### config.mk
export PLATFORM = asap7
export DESIGN_NAME = parking_keypad_entry_flat
export DESIGN_NICKNAME = d
export VERILOG_FILES = /design/src/rtl/parking_keypad_entry_if.sv /design/src/rtl/parking_keypad_entry.sv /design/src/flat_wrapper.sv
export SDC_FILE = /design/constraint.sdc
export NUM_CORES = 1
export LEC_CHECK = 0
export ABC_CLOCK_PERIOD_IN_PS = 695
export BUFFER_PORTS_ARGS = -buffer_cell BUFx4_ASAP7_75t_R
export CELL_PAD_IN_SITES_DETAIL_PLACEMENT = 1
export CELL_PAD_IN_SITES_GLOBAL_PLACEMENT = 1
export CORE_ASPECT_RATIO = 1.1
export CORE_UTILIZATION = 45
export CORNER = WC
export DETAILED_ROUTE_END_ITERATION = 8
export GPL_TIMING_DRIVEN = 0
export PLACE_DENSITY = 0.84
export RECOVER_POWER = 25
export SLEW_MARGIN = 25
export SYNTH_ARGS = -nofsm -noshare
export SYNTH_HDL_FRONTEND = slang
export SYNTH_SLANG_ARGS = --single-unit
### constraint.sdc
# times in ps, capacitances in fF
create_clock -name clk -period 695 [get_ports clk]
set_input_delay 104.25 -clock clk [delete_from_list [all_inputs] [get_ports clk]]
set_output_delay 104.25 -clock clk [all_outputs]
set_load 5 [all_outputs]
### src/rtl/parking_keypad_entry_if.sv
// Password handoff and verdict bus between the entrance keypad and the gate controller.
interface parking_keypad_entry_if;
  logic       pw_valid;
  logic       pw_ready;
  logic [1:0] password_1;
  logic [1:0] password_2;
  logic       result_valid;
  logic       result_ok;

  modport master (
    output pw_valid, password_1, password_2,
    input  pw_ready, result_valid, result_ok
  );

  modport slave (
    input  pw_valid, password_1, password_2,
    output pw_ready, result_valid, result_ok
  );
endinterface

### src/rtl/parking_keypad_entry.sv
// Entrance keypad: collects two digits, offers them to the gate controller,
// tracks failed verdicts and locks the keypad out after repeated failures.
module parking_keypad_entry #(
  parameter int unsigned TIMEOUT_CYCLES = 1000,
  parameter int unsigned MAX_ATTEMPTS   = 3,
  parameter int unsigned LOCKOUT_CYCLES = 5000
) (
  input  logic                                clk,
  input  logic                                reset,
  input  logic                                car_present,
  input  logic                                key_valid,
  input  logic [1:0]                          key_digit,
  input  logic                                key_clear,
  parking_keypad_entry_if.master              pw,
  output logic                                locked,
  output logic [$clog2(MAX_ATTEMPTS+1)-1:0]   attempts,
  output logic [2:0]                          state
);

  localparam int unsigned TIMER_MAX = (TIMEOUT_CYCLES > LOCKOUT_CYCLES) ? TIMEOUT_CYCLES
                                                                        : LOCKOUT_CYCLES;
  localparam int unsigned TW = $clog2(TIMER_MAX + 1);
  localparam int unsigned AW = $clog2(MAX_ATTEMPTS + 1);

  typedef enum logic [2:0] {
    IDLE        = 3'd0,
    DIGIT1      = 3'd1,
    DIGIT2      = 3'd2,
    SEND        = 3'd3,
    WAIT_RESULT = 3'd4,
    DONE        = 3'd5,
    LOCKED      = 3'd6
  } state_t;

  state_t        state_q, state_d;
  logic [TW-1:0] timer_q, timer_d;
  logic [1:0]    pw1_q, pw1_d;
  logic [1:0]    pw2_q, pw2_d;
  logic [AW-1:0] att_q, att_d;
  logic          pw_valid_q;
  logic          locked_q;

  always_ff @(posedge clk) begin
    if (reset) begin
      state_q    <= IDLE;
      timer_q    <= '0;
      pw1_q      <= '0;
      pw2_q      <= '0;
      att_q      <= '0;
      pw_valid_q <= 1'b0;
      locked_q   <= 1'b0;
    end else begin
      state_q    <= state_d;
      timer_q    <= timer_d;
      pw1_q      <= pw1_d;
      pw2_q      <= pw2_d;
      att_q      <= att_d;
      // Flags follow the next state so they are registered yet aligned with it.
      pw_valid_q <= (state_d == SEND);
      locked_q   <= (state_d == LOCKED);
    end
  end

  always_comb begin
    state_d = state_q;
    timer_d = timer_q;
    pw1_d   = pw1_q;
    pw2_d   = pw2_q;
    att_d   = att_q;

    unique case (state_q)
      IDLE: begin
        timer_d = '0;
        if (car_present) state_d = DIGIT1;
      end

      DIGIT1, DIGIT2: begin
        timer_d = timer_q + TW'(1);
        if (!car_present) begin
          state_d = IDLE;
          timer_d = '0;
          pw1_d   = '0;
          pw2_d   = '0;
        end else if (key_clear) begin
          timer_d = '0;
          if (state_q == DIGIT2) begin
            pw1_d   = '0;
            state_d = DIGIT1;
          end
        end else if (key_valid) begin
          timer_d = '0;
          if (state_q == DIGIT1) begin
            pw1_d   = key_digit;
            state_d = DIGIT2;
          end else begin
            pw2_d   = key_digit;
            state_d = SEND;
          end
        end else if (timer_q == TW'(TIMEOUT_CYCLES - 1)) begin
          state_d = IDLE;
          timer_d = '0;
          pw1_d   = '0;
          pw2_d   = '0;
        end
      end

      SEND: begin
        timer_d = '0;
        if (pw_valid_q && pw.pw_ready) state_d = WAIT_RESULT;
      end

      WAIT_RESULT: begin
        timer_d = '0;
        if (pw.result_valid) begin
          pw1_d = '0;
          pw2_d = '0;
          if (pw.result_ok) begin
            att_d   = '0;
            state_d = DONE;
          end else if (att_q + AW'(1) == AW'(MAX_ATTEMPTS)) begin
            att_d   = '0;
            state_d = LOCKED;
          end else begin
            att_d   = att_q + AW'(1);
            state_d = DIGIT1;
          end
        end
      end

      DONE: begin
        timer_d = '0;
        if (!car_present) state_d = IDLE;
      end

      LOCKED: begin
        timer_d = timer_q + TW'(1);
        if (timer_q == TW'(LOCKOUT_CYCLES - 1)) begin
          timer_d = '0;
          att_d   = '0;
          state_d = IDLE;
        end
      end

      default: begin
        state_d = IDLE;
        timer_d = '0;
        pw1_d   = '0;
        pw2_d   = '0;
      end
    endcase
  end

  assign pw.pw_valid   = pw_valid_q;
  assign pw.password_1 = pw1_q;
  assign pw.password_2 = pw2_q;
  assign locked        = locked_q;
  assign attempts      = att_q;
  assign state         = state_q;

endmodule
### src/flat_wrapper.sv
// flat-port wrapper written by rule: the top's interface ports become plain ports
module parking_keypad_entry_flat 
#(
  parameter int unsigned TIMEOUT_CYCLES = 1000,
  parameter int unsigned MAX_ATTEMPTS   = 3,
  parameter int unsigned LOCKOUT_CYCLES = 5000
)
  (clk, reset, car_present, key_valid, key_digit, key_clear, locked, attempts, state, pw_pw_valid, pw_password_1, pw_password_2, pw_pw_ready, pw_result_valid, pw_result_ok);
  parking_keypad_entry_if pw_i ();
  input  logic clk;
  input  logic reset;
  input  logic car_present;
  input  logic key_valid;
  input  logic [1:0] key_digit;
  input  logic key_clear;
  output logic locked;
  output logic [$clog2(MAX_ATTEMPTS+1)-1:0] attempts;
  output logic [2:0] state;
  output wire logic [$bits(pw_i.pw_valid)-1:0] pw_pw_valid;
  output wire logic [$bits(pw_i.password_1)-1:0] pw_password_1;
  output wire logic [$bits(pw_i.password_2)-1:0] pw_password_2;
  input wire logic [$bits(pw_i.pw_ready)-1:0] pw_pw_ready;
  input wire logic [$bits(pw_i.result_valid)-1:0] pw_result_valid;
  input wire logic [$bits(pw_i.result_ok)-1:0] pw_result_ok;
  assign pw_pw_valid = pw_i.pw_valid;
  assign pw_password_1 = pw_i.password_1;
  assign pw_password_2 = pw_i.password_2;
  assign pw_i.pw_ready = pw_pw_ready;
  assign pw_i.result_valid = pw_result_valid;
  assign pw_i.result_ok = pw_result_ok;
  parking_keypad_entry #(.TIMEOUT_CYCLES(TIMEOUT_CYCLES), .MAX_ATTEMPTS(MAX_ATTEMPTS), .LOCKOUT_CYCLES(LOCKOUT_CYCLES)) u_core (.clk(clk), .reset(reset), .car_present(car_present), .key_valid(key_valid), .key_digit(key_digit), .key_clear(key_clear), .pw(pw_i), .locked(locked), .attempts(attempts), .state(state));
endmodule
==> results of run 1 <==
## per-stage QoR
step           total power (uW)  utilization, %
2_1_floorplan              38.3               -
3_3_place_gp               40.5            53.7
3_5_place_dp               40.7            53.7
4_1_cts                    54.8            54.4
5_1_grt                    55.8            54.4
6_report                   54.3            54.4
## cell usage in the layout, fill, tap and decap left out, types with 3 or more instances in the layout
cell | synthesis | routed
NAND2x1_ASAP7_75t_R | 14 | 14
OAI21x1_ASAP7_75t_R | 4 | 4
AND3x1_ASAP7_75t_R | 15 | 15
INVx1_ASAP7_75t_R | 21 | 21
OA211x2_ASAP7_75t_R | 5 | 5
DFFHQNx1_ASAP7_75t_R | 24 | 24
AND4x1_ASAP7_75t_R | 4 | 4
BUFx4_ASAP7_75t_R | 0 | 20
AND2x2_ASAP7_75t_R | 6 | 6
OR2x2_ASAP7_75t_R | 4 | 4
NOR2x1_ASAP7_75t_R | 16 | 16
BUFx2_ASAP7_75t_R | 5 | 8
AND5x1_ASAP7_75t_R | 6 | 6
NAND3x1_ASAP7_75t_R | 3 | 3
OA21x2_ASAP7_75t_R | 5 | 5
OR3x1_ASAP7_75t_R | 12 | 12
AO21x1_ASAP7_75t_R | 10 | 10
OR2x4_ASAP7_75t_R | 3 | 3
## worst min-delay path: cells and delay by family
family                 cells  cell delay [ps]
and+or+nand+nor            2               36
buffers and inverters      1               30
AOI/OAI and AO/OA          1               26
## state kept, by name, summed over array words and instances, names as in the netlist
signal	count
u_core.pw.password_1	2
u_core.timer_q	13
u_core.pw.password_2	2
u_core.state	3
u_core.pw.pw_valid	1
u_core.locked	1
u_core.attempts	2
## cells by family (layout without fill, tap and decap cells)
| family | after synthesis | count (layout) | synth area share, % |
|---|---|---|---|
| xor gates and xnor gates | 4 | 4 | 3.18 |
| DFF | 24 | 24 | 33.9 |
| AOI/OAI and AO/OA | 29 | 29 | 15.6 |
| and+or+nand+nor | 88 | 88 | 40.7 |
| buffers and inverters | 27 | 51 | 6.64 |
## power groups by stage
stage	Combinational, uW	Sequential (uW)	Clock (uW)
5_1_grt	7.33	32.3	16.1
3_3_place_gp	6.89	33.7	0
2_1_floorplan	4.64	33.7	0
4_1_cts	7.05	32.3	15.4
6_report	7.04	32.3	15.0
3_5_place_dp	7.01	33.7	0
## how the worst max path moves through the flow
stage,slack (ps),cells after the start,endpoint
finish,185,7,u_core.timer_q[12]
global placement,197,7,u_core.timer_q[1]
floorplan,223,6,u_core.timer_q[12]
detailed placement,193,7,u_core.timer_q[1]
global route,168,7,u_core.timer_q[12]
CTS,186,7,u_core.timer_q[12]
## cell type report
type | count | share of cell area [%]
Inverter | 21 | 3.74
Tap cell | 52 | 6.18
Clock buffer | 4 | 1.37
Multi-Input combinational cell | 121 | 50.0
Timing Repair Buffer | 20 | 8.32
Sequential cell | 24 | 28.5
Buffer | 6 | 1.84
## layer usage
metal,routed length [um],vias up,part of all wire (%)
M1,-,641,-
M2,155,896,36
M6,0,0,0
M5,12,0,2.8
M7,0,-,0
M3,234,70,55
M4,25,15,5.8
==> run summary, run 1 <==
* 0 — max-capacitance violation count
* 13.1 uW — sw power
* 0 — total grt overflow
* 92.2 ps — WHS
* 7.42% — GR Util All Layers
* 45.1 um2 — Floorplan Core Area
* 27.6% — Clk pwr share
* 77.0 um2 — Total Die Area
* BUFx2_ASAP7_75t_R — clk root buf
* in -> reg — min-delay worst type
* 14.7% — global routing usage on M2
* 0 — antenna diode count
* 24.5 um2 — final cell area excluding filler cells
* 45.8% — initial standard-cell utilization of the core
* DFFHQNx1_ASAP7_75t_R — worst-path cell with the longest stage delay
* 0 — number of post-CTS setup repair buffers
* 0.533 — Routability Congestion
* 2210 nW/um2 — PD cells
* 193 ps — pre-CTS setup slack
* 32 — number of DRC markers in iteration 0
* 13.0% — portion of total power attributed to combinational logic
* 14 — largest net degree at the start of global routing
* finished, final reports clean — result of the run
* 510 ps — final worst path period need
* 2 — worst-case clock buffer depth
* DFFHQNx1_ASAP7_75t_R — cell taking the most area after synthesis
* 7 — Register-to-Register Path Depth
* DFFHQNx1_ASAP7_75t_R — dominant synthesized flop cell
* 0 — number of pins with negative max-slew slack in the final report
* 20.6 um2 — cell area after technology mapping
* 244 — number of cells after detailed placement
* 0 ps — post-route setup TNS
* u_core.attempts[1] — Hold EP
* 40.9 uW — cell internal pwr
* 21 — total I/O pin count
* 24.2% — proportion of total power due to net switching
* 3 — clock buffers created by TritonCTS
* 62 ps — post-CTS clock slew at the launch and capture registers of the worst setup and hold paths
* 0 — setup violators final
* 24.2 um2 — standard cell area after detailed placement
* u_core.timer_q[0] — Critical Path Start
* 0 — number of design rule violations left after detail routing
* 0 — final hold vios
* 0.602 mV — worst IR drop on VDD
* M3 — layer with the highest usage
* OR3x1, NOR2x1, AND5x1, OR3x1, AOI221x1, BUFx2, AND2x4 — cells along the critical path
* 1642 — via count of the first global-routing pass
* reg -> reg — type of the worst setup path
* 1.73 um — wire length per cell
* flop — type of destination of the critical path
* 73.4% — worst rel slew slack
* 0 — number of nets with antenna violations after detailed routing
* 172 — Cells after Synth
* 1 — H-tree depth reported by CTS
* 24 — total clock sinks
* 4 — cell count of the worst hold path
* 6.54 — average via count per standard cell
* 10 — Crit Path Max Fanout
* u_core.timer_q[0] — start of the worst register-to-register path
* no — RSZ-0062 raised after global routing
* 9.10 um — DIE HEIGHT
* 0.120 um2 — mean cell area of the mapped netlist
* DFFHQNx1_ASAP7_75t_R 34%, NOR2x1_ASAP7_75t_R 6.8%, AND3x1_ASAP7_75t_R 6.4% — top post-synthesis cells by area
* 587 ps — Critical Path AT
* 24 — #FFs+latches synth
* 428 um — wire length reported by the detailed router
* 353 — fill cell count
* 73.4% — share of the clock period used by the worst path
* OR3x1_ASAP7_75t_R — cell type with the highest occurrence count on the critical path
* DFFHQNx1_ASAP7_75t_R — dominant cell by count in the synthesized netlist
* 2 — Pre-antenna DRT Iters
* 207 — fin nets
* 0% — async set-reset flop share out of synthesis
* 721 um — wire length of the first global-routing pass
* 347 um — detailed placement HPWL
* 73 ps — clock latency on the worst-skew pair
* 26 — number of placement rows
* 8.46 um — Horiz. Die Dim
* 1960 MHz — fmax
* 29 — Cell variety after synth
* built — clock tree from TritonCTS
* 16.6% — global-route M3 utilization
* 18.9% — area growth from synthesis to layout
* simple AND/OR/NAND/NOR gates — kind of cell adding the most delay to the critical path
* 1 — Worst Path Buf+Inv
* 185 ps — Worst Slack Setup Final
* 1 — Synth warnings
* 182 — Syn Nets
* 0.329 uW — Static Leakage
* 2.22% — M4 GRT Util
* 185 ps — flop2flop setup slack
* pw_result_ok — beginning of the worst hold path
* u_core.timer_q[12] — r2r endpoint
* 0 — hold buffer count at cts
* 1622 — via count
* 0 — post-cts repair resize count
* 248 — post-route insts no fill
* 6.81 ps — final setup skew
* 20 — Port Buffer Count
* 33.9% — area share of the leading cell type in the synthesized netlist
* 30.1% — fraction of final layout cells with drive strength greater than 1
* 114 ps — Largest stage delay, worst path
* 59.4% — Sequential Power Share
* 7.00 um2 — sequential cell area
* flop — startpoint kind of the worst setup timing path
* 771 ps — Data required, critical path
* 24 x DFFHQNx1_ASAP7_75t_R, 21 x INVx1_ASAP7_75t_R, 16 x NOR2x1_ASAP7_75t_R — commonest cells in the netlist
* 33.9% — fraction of the yosys area taken by sequential cells
* 12.3 um2 — area occupied by multi-input gates
* 85.1 ps — Slew @ Worst Pin
(Power assumes the default switching activity.)
==> inputs of run 2 (changes only) <==
- ABC_AREA: default -> 1
- ABC_CLOCK_PERIOD_IN_PS: 695 -> 408
- CORE_UTILIZATION: 45 -> 41
- PLACE_DENSITY: 0.84 -> 0.8
- clock period: 695 -> 408 ps (I/O delays scaled with it)
==> run summary, run 2 <==
* 209 — Syn Nets
* 54.1% — final core area utilization
* 0.530 — Routability Congestion
* 53.9 um2 — Floorplan Core Area
* 0 — antenna diode count
* 1694 — via count of the first global-routing pass
* BUFx2_ASAP7_75t_R — clk root buf
* DFFHQNx2_ASAP7_75t_R — worst-path cell with the longest stage delay
* built — clock tree from TritonCTS
* 2 — cell count of the worst hold path
* 58.3% — Sequential Power Share
* 21 — total I/O pin count
* 444 ps — Critical Path AT
* 93.0 ps — Slew @ Worst Pin
* 33.5% — fraction of final layout cells with drive strength greater than 1
* u_core.state[0] — start of the worst register-to-register path
* in -> reg — min-delay worst type
* 429 um — wire length reported by the detailed router
* 461 ps — Data required, critical path
* 0 — final hold vios
* 70.9% — worst rel slew slack
* 0.387 uW — Static Leakage
* 9 — Register-to-Register Path Depth
* 720 um — wire length of the first global-routing pass
* 26.6 uW — sw power
* 0 — number of design rule violations left after detail routing
* NAND2x2_ASAP7_75t_R — cell type with the highest occurrence count on the critical path
* 3 — clock buffers created by TritonCTS
* 3 — Pre-antenna DRT Iters
* 30.0% — fraction of the yosys area taken by sequential cells
* 9.19 um — Horiz. Die Dim
* 43.3% — initial standard-cell utilization of the core
* 9.92 ps — final setup skew
* 67.6 uW — cell internal pwr
* 15.8% — portion of total power attributed to combinational logic
* 1 — Synth warnings
* 77 ps — clock latency on the worst-skew pair
* 26.9 um2 — standard cell area after detailed placement
* 9.91 um — DIE HEIGHT
* 0 — setup violators final
* 3240 nW/um2 — PD cells
* 0 — total grt overflow
* u_core.timer_q — Biggest register
* 1.44 um — wire length per cell
* reg -> reg — type of the worst setup path
* 253 — fin nets
* 2560 MHz — fmax
* 18 — Port Buffer Count
* 0% — async set-reset flop share out of synthesis
* 6.08% — GR Util All Layers
* 26 — Cell variety after synth
* 0 — hold buffer count at cts
* DFFHQNx1_ASAP7_75t_R 30%, NOR2x1_ASAP7_75t_R 11%, AOI21x1_ASAP7_75t_R 7.0% — top post-synthesis cells by area
* 25.9% — Clk pwr share
* 13 — number of flip-flops under the largest register name
* 2 — worst-case clock buffer depth
* 123 ps — Largest stage delay, worst path
* 0 — number of nets with antenna violations after detailed routing
* u_core.state[0] — Critical Path Start
* 17.2 ps — Worst Slack Setup Final
* INVx4, NAND2x2, NAND2x2, NAND2x2, NOR2x2, NAND2x2, NAND2x2, NAND2x2, NOR2x1 — cells along the critical path
* DFFHQNx1_ASAP7_75t_R — cell taking the most area after synthesis
* 29.2 um2 — final cell area excluding filler cells
* 0 — max-capacitance violation count
* u_core.timer_q[6] — r2r endpoint
* 32 x INVx1_ASAP7_75t_R, 28 x NOR2x1_ASAP7_75t_R, 23 x DFFHQNx1_ASAP7_75t_R — highest-count cells in the layout ignoring fill and taps
* 28 — number of placement rows
* 6 — Crit Path Max Fanout
* 33 x INVx1_ASAP7_75t_R, 30 x NOR2x1_ASAP7_75t_R, 24 x DFFHQNx1_ASAP7_75t_R — commonest cells in the netlist
* 334 um — detailed placement HPWL
* DFFHQNx1_ASAP7_75t_R — dominant synthesized flop cell
* finished, final reports clean — result of the run
* flop — startpoint kind of the worst setup timing path
* 95.8% — share of the clock period used by the worst path
* 199 — Cells after Synth
* 23.3 um2 — cell area after technology mapping
* 71 ps — post-CTS clock slew at the launch and capture registers of the worst setup and hold paths
* 391 ps — final worst path period need
* 5.65 — average via count per standard cell
* 17 ps — flop2flop setup slack
* flop — type of destination of the critical path
* -39.1 ps — pre-CTS setup slack
* 25.1% — area growth from synthesis to layout
* 16 — number of DRC markers in iteration 0
* 0.117 um2 — mean cell area of the mapped netlist
* 0 — number of pins with negative max-slew slack in the final report
* 24 — #FFs+latches synth
* 1684 — via count
* no — RSZ-0062 raised after global routing
* 30.0% — area share of the leading cell type in the synthesized netlist
* 24 — total clock sinks
* 1 — H-tree depth reported by CTS
* 91.0 um2 — Total Die Area
* 1.05 mV — worst IR drop on VDD
* 15 — largest net degree at the start of global routing
* reset — beginning of the worst hold path
* 28.1% — proportion of total power due to net switching
* u_core.pw.password_2[0] — Hold EP
* INVx1_ASAP7_75t_R — dominant cell by count in the synthesized netlist
* INVx1_ASAP7_75t_R — leading cell type in the layout, fill and taps excluded
-- run 2: cell count changes after synthesis, moves of 4 or more --
| cell | change |
|---|---|
| BUFx2_ASAP7_75t_R | -4 |
| AOI21x1_ASAP7_75t_R | +13 |
| NAND2x2_ASAP7_75t_R | +7 |
| AND5x1_ASAP7_75t_R | -6 |
| OAI21x1_ASAP7_75t_R | +9 |
| AND4x2_ASAP7_75t_R | +4 |
| INVx1_ASAP7_75t_R | +12 |
| OA211x2_ASAP7_75t_R | -5 |
| OR2x2_ASAP7_75t_R | -4 |
| NOR2x1_ASAP7_75t_R | +14 |
| AND3x1_ASAP7_75t_R | -5 |
| OR3x1_ASAP7_75t_R | -5 |
-- run 2: kinds of logic after synthesis --
kind of cell	share of synthesized area, %
AOI/OAI and AO/OA	18.6
xor gates and xnor gates	4.13
buffers and inverters	8.32
DFF	30.0
and+or+nand+nor	39.0
-- run 2: critical path: cells and delay by family, from the launching register on --
kind	cells	cell delay, ps
buffers and inverters	1	29
and+or+nand+nor	8	211
DFF	1	123
-- run 2: through the flow --
step | total power, uW | instances | hold slack (ps) | TNS (ps)
after global routing | 97.8 | 298 | 1.52 | 0
after global placement | 70.4 | 273 | 92.8 | -326
final | 94.6 | 298 | 9.11 | 0
after floorplan | 67.3 | 199 | 79.2 | -31.2
after detailed placement | 70.5 | 273 | 93.8 | -413
after CTS | 94.3 | 287 | 6.27 | 0
-- run 2: metal layers --
| layer | track usage, % | part of all wire [%] | vias up | wire length (um) |
|---|---|---|---|---|
| M7 | 0 | 0 | - | 0 |
| M6 | 0 | 0 | 0 | 0 |
| M5 | 2.54 | 4.2 | 0 | 18 |
| M4 | 1.24 | 3.0 | 20 | 13 |
| M3 | 13.5 | 53 | 36 | 229 |
| M2 | 12.0 | 39 | 907 | 167 |
| M1 | - | - | 721 | - |
-- run 2: power by group through the flow --
stage | registers, uW | logic (uW) | clock network, uW
final | 55.2 | 14.9 | 24.5
after global routing | 55.2 | 15.6 | 27.0
after CTS | 55.2 | 14.1 | 25.0
after detailed placement | 57.8 | 12.7 | 0
after global placement | 57.8 | 12.6 | 0
after floorplan | 57.7 | 9.59 | 0
-- run 2: final cells by class --
| class | count | area [um2] |
|---|---|---|
| clock inverter | 1 | 0.0729 |
| tap | 56 | 1.63 |
| fill | 405 | 24.7 |
| timing repair buffer | 38 | 3.62 |
| multi-input combinational | 137 | 14.7 |
| clock buffer | 3 | 0.219 |
| inverter | 36 | 1.69 |
| sequential | 24 | 7.01 |
| buffer | 3 | 0.277 |
-- run 2: worst max-delay path by stage --
stage                               to  cells after the start
2_1_floorplan       u_core.timer_q[12]                      9
3_3_place_gp         u_core.timer_q[3]                      8
3_5_place_dp         u_core.timer_q[3]                      8
4_1_cts        u_core.pw.password_2[0]                      8
5_1_grt              u_core.timer_q[6]                      9
6_report             u_core.timer_q[6]                      9
-- run 2: what timing repair did --
item	4_1_cts	5_1_grt
resized for setup	3	3
setup buffers	9	11
cloned	1	0
endpoints found under the setup margin	17	17
pin swaps	5	10
==> inputs of run 3 (changes only) <==
- GPL_TIMING_DRIVEN: 0 -> default
- PLACE_DENSITY: 0.8 -> default
- PLACE_DENSITY_LB_ADDON: default -> 0.1
==> run summary, run 3 (same netlist as run 2, synthesis figures left out) <==
* 21 — total I/O pin count
* 1692 — via count
* 0 — final hold vios
* 65 ps — post-CTS clock slew at the launch and capture registers of the worst setup and hold paths
* 0 — number of nets with antenna violations after detailed routing
* 91.0 um2 — Total Die Area
* 0 — setup violators final
* 14 — largest net degree at the start of global routing
* 28 — number of placement rows
* 396 ps — final worst path period need
* 0 — antenna diode count
* BUFx2_ASAP7_75t_R — clk root buf
* 18 — number of DRC markers in iteration 0
* finished, final reports clean — result of the run
* 0 — max-capacitance violation count
* 132 ps — Largest stage delay, worst path
* 2 — Pre-antenna DRT Iters
* u_core.pw.password_1[1] — r2r endpoint
* 20 — Port Buffer Count
* 5.70 — average via count per standard cell
* 395 um — detailed placement HPWL
* 0.554 — Routability Congestion
* simple AND/OR/NAND/NOR gates — kind of cell adding the most delay to the critical path
* 423 — fill cell count
* 73 ps — clock latency on the worst-skew pair
* 1733 — via count of the first global-routing pass
* 2 — Worst Path Buf+Inv
* in -> reg — min-delay worst type
* 5.92 ps — pre-CTS setup slack
* 74.3 ps — Slew @ Worst Pin
* 14.7 um2 — area occupied by multi-input gates
* 1.01 mV — worst IR drop on VDD
* 97.1% — share of the clock period used by the worst path
* 23.6% — area growth from synthesis to layout
* 462 um — wire length reported by the detailed router
* 13 — number of flip-flops under the largest register name
* 12.0 ps — Worst Slack Setup Final
* 33.6% — fraction of final layout cells with drive strength greater than 1
* reg -> reg — type of the worst setup path
* 43.3% — initial standard-cell utilization of the core
* 0 — total grt overflow
* 5 — Crit Path Max Fanout
* 8 — Register-to-Register Path Depth
* 53.9 um2 — Floorplan Core Area
* 31 x INVx1_ASAP7_75t_R, 28 x NOR2x1_ASAP7_75t_R, 23 x DFFHQNx1_ASAP7_75t_R — highest-count cells in the layout ignoring fill and taps
* NOR2x1_ASAP7_75t_R — cell type with the highest occurrence count on the critical path
* INVx1_ASAP7_75t_R — leading cell type in the layout, fill and taps excluded
* 0 — number of pins with negative max-slew slack in the final report
* built — clock tree from TritonCTS
* 53.5% — final core area utilization
* BUFx3, NOR2x2, NOR2x1, NOR2x1, BUFx2, AND4x1, NAND3x1, AOI21x1 — cells along the critical path
* 1.56 um — wire length per cell
* 2 — worst-case clock buffer depth
* 0 — number of design rule violations left after detail routing
* 462 ps — Data required, critical path
* DFFHQNx2_ASAP7_75t_R — worst-path cell with the longest stage delay
* 3270 nW/um2 — PD cells
* 24 — total clock sinks
* 9.91 um — DIE HEIGHT
* u_core.timer_q — Biggest register
* u_core.state[0] — start of the worst register-to-register path
* 1 — H-tree depth reported by CTS
* 0.373 uW — Static Leakage
* 2530 MHz — fmax
* 2 — cell count of the worst hold path
* u_core.pw.password_1[0] — Hold EP
* 7.01 um2 — sequential cell area
* 768 um — wire length of the first global-routing pass
* 12 ps — flop2flop setup slack
* 94.1 uW — post-layout total power
* reset — beginning of the worst hold path
* 450 ps — Critical Path AT
* flop — startpoint kind of the worst setup timing path
* 6.43% — GR Util All Layers
* 3 — clock buffers created by TritonCTS
* flop — type of destination of the critical path
* 9.19 um — Horiz. Die Dim
* 252 — fin nets
* 76.8% — worst rel slew slack
* 7.74 ps — final setup skew
run 3: layout make-up:
type	count	share of cell area, %
Sequential cell	24	24.3
Multi-Input combinational cell	137	50.9
Timing Repair Buffer	40	12.2
Clock buffer	4	1.01
Tap cell	56	5.67
Inverter	36	5.87
run 3: worst max-delay path by stage:
stage	startpoint	endpoint	slack, ps	depth (start not counted)
after floorplan	u_core.state[1]	u_core.timer_q[12]	-5	9
after detailed placement	u_core.state[0]	u_core.pw.password_1[1]	6	8
final	u_core.state[0]	u_core.pw.password_1[1]	12	8
after global routing	u_core.state[0]	u_core.pw.password_1[1]	-2	8
after CTS	u_core.state[1]	u_core.timer_q[12]	0.3	9
after global placement	u_core.state[0]	u_core.pw.password_1[1]	9	8
run 3: where the power goes:
part | switching (uW) | leakage, uW | total [uW] | internal, uW
Sequential | 0.433 | 0.0610 | 55.2 | 54.8
Clock | 16.4 | 0.00377 | 24.2 | 7.81
Combinational | 8.52 | 0.308 | 14.7 | 5.84
run 3: layer usage:
metal  global-route usage, %  wire length, um
M2                      13.0              170
M3                      14.8              259
M4                      1.50               21
M5                      1.46               11
M6                         0                0
M7                         0                0
run 3: per-stage QoR:
step / hold slack, ps / setup TNS (ps) / area (um2) / instances
finish: 7.02 / 0 / 28.8 / 297
CTS: 6.28 / 0 / 28.3 / 292
detailed placement: 95.3 / 0 / 27.9 / 287
floorplan: 79.2 / -31.2 / 23.4 / 199
global route: 2.84 / -1.61 / 28.8 / 297
global placement: 93.5 / 0 / 27.9 / 287
run 3: repair_timing:
action / CTS / global route
pin swaps: 0 / 6
endpoints found under the setup margin: 4 / 14
gates cloned: 0 / 1
endpoints found under the hold margin: 0 / 0
setup buffers: 1 / 4
hold buffers: 0 / 0
gates resized for setup: 0 / 6
run 3: worst register-to-register path, stage delays in order, from the launching register on:
cell and delay [ps]:
DFFHQNx2_ASAP7_75t_R 132, BUFx3_ASAP7_75t_R 46, NOR2x2_ASAP7_75t_R 23, NOR2x1_ASAP7_75t_R 24, NOR2x1_ASAP7_75t_R 25, BUFx2_ASAP7_75t_R 40, AND4x1_ASAP7_75t_R 50, NAND3x1_ASAP7_75t_R 20
AOI21x1_ASAP7_75t_R 20
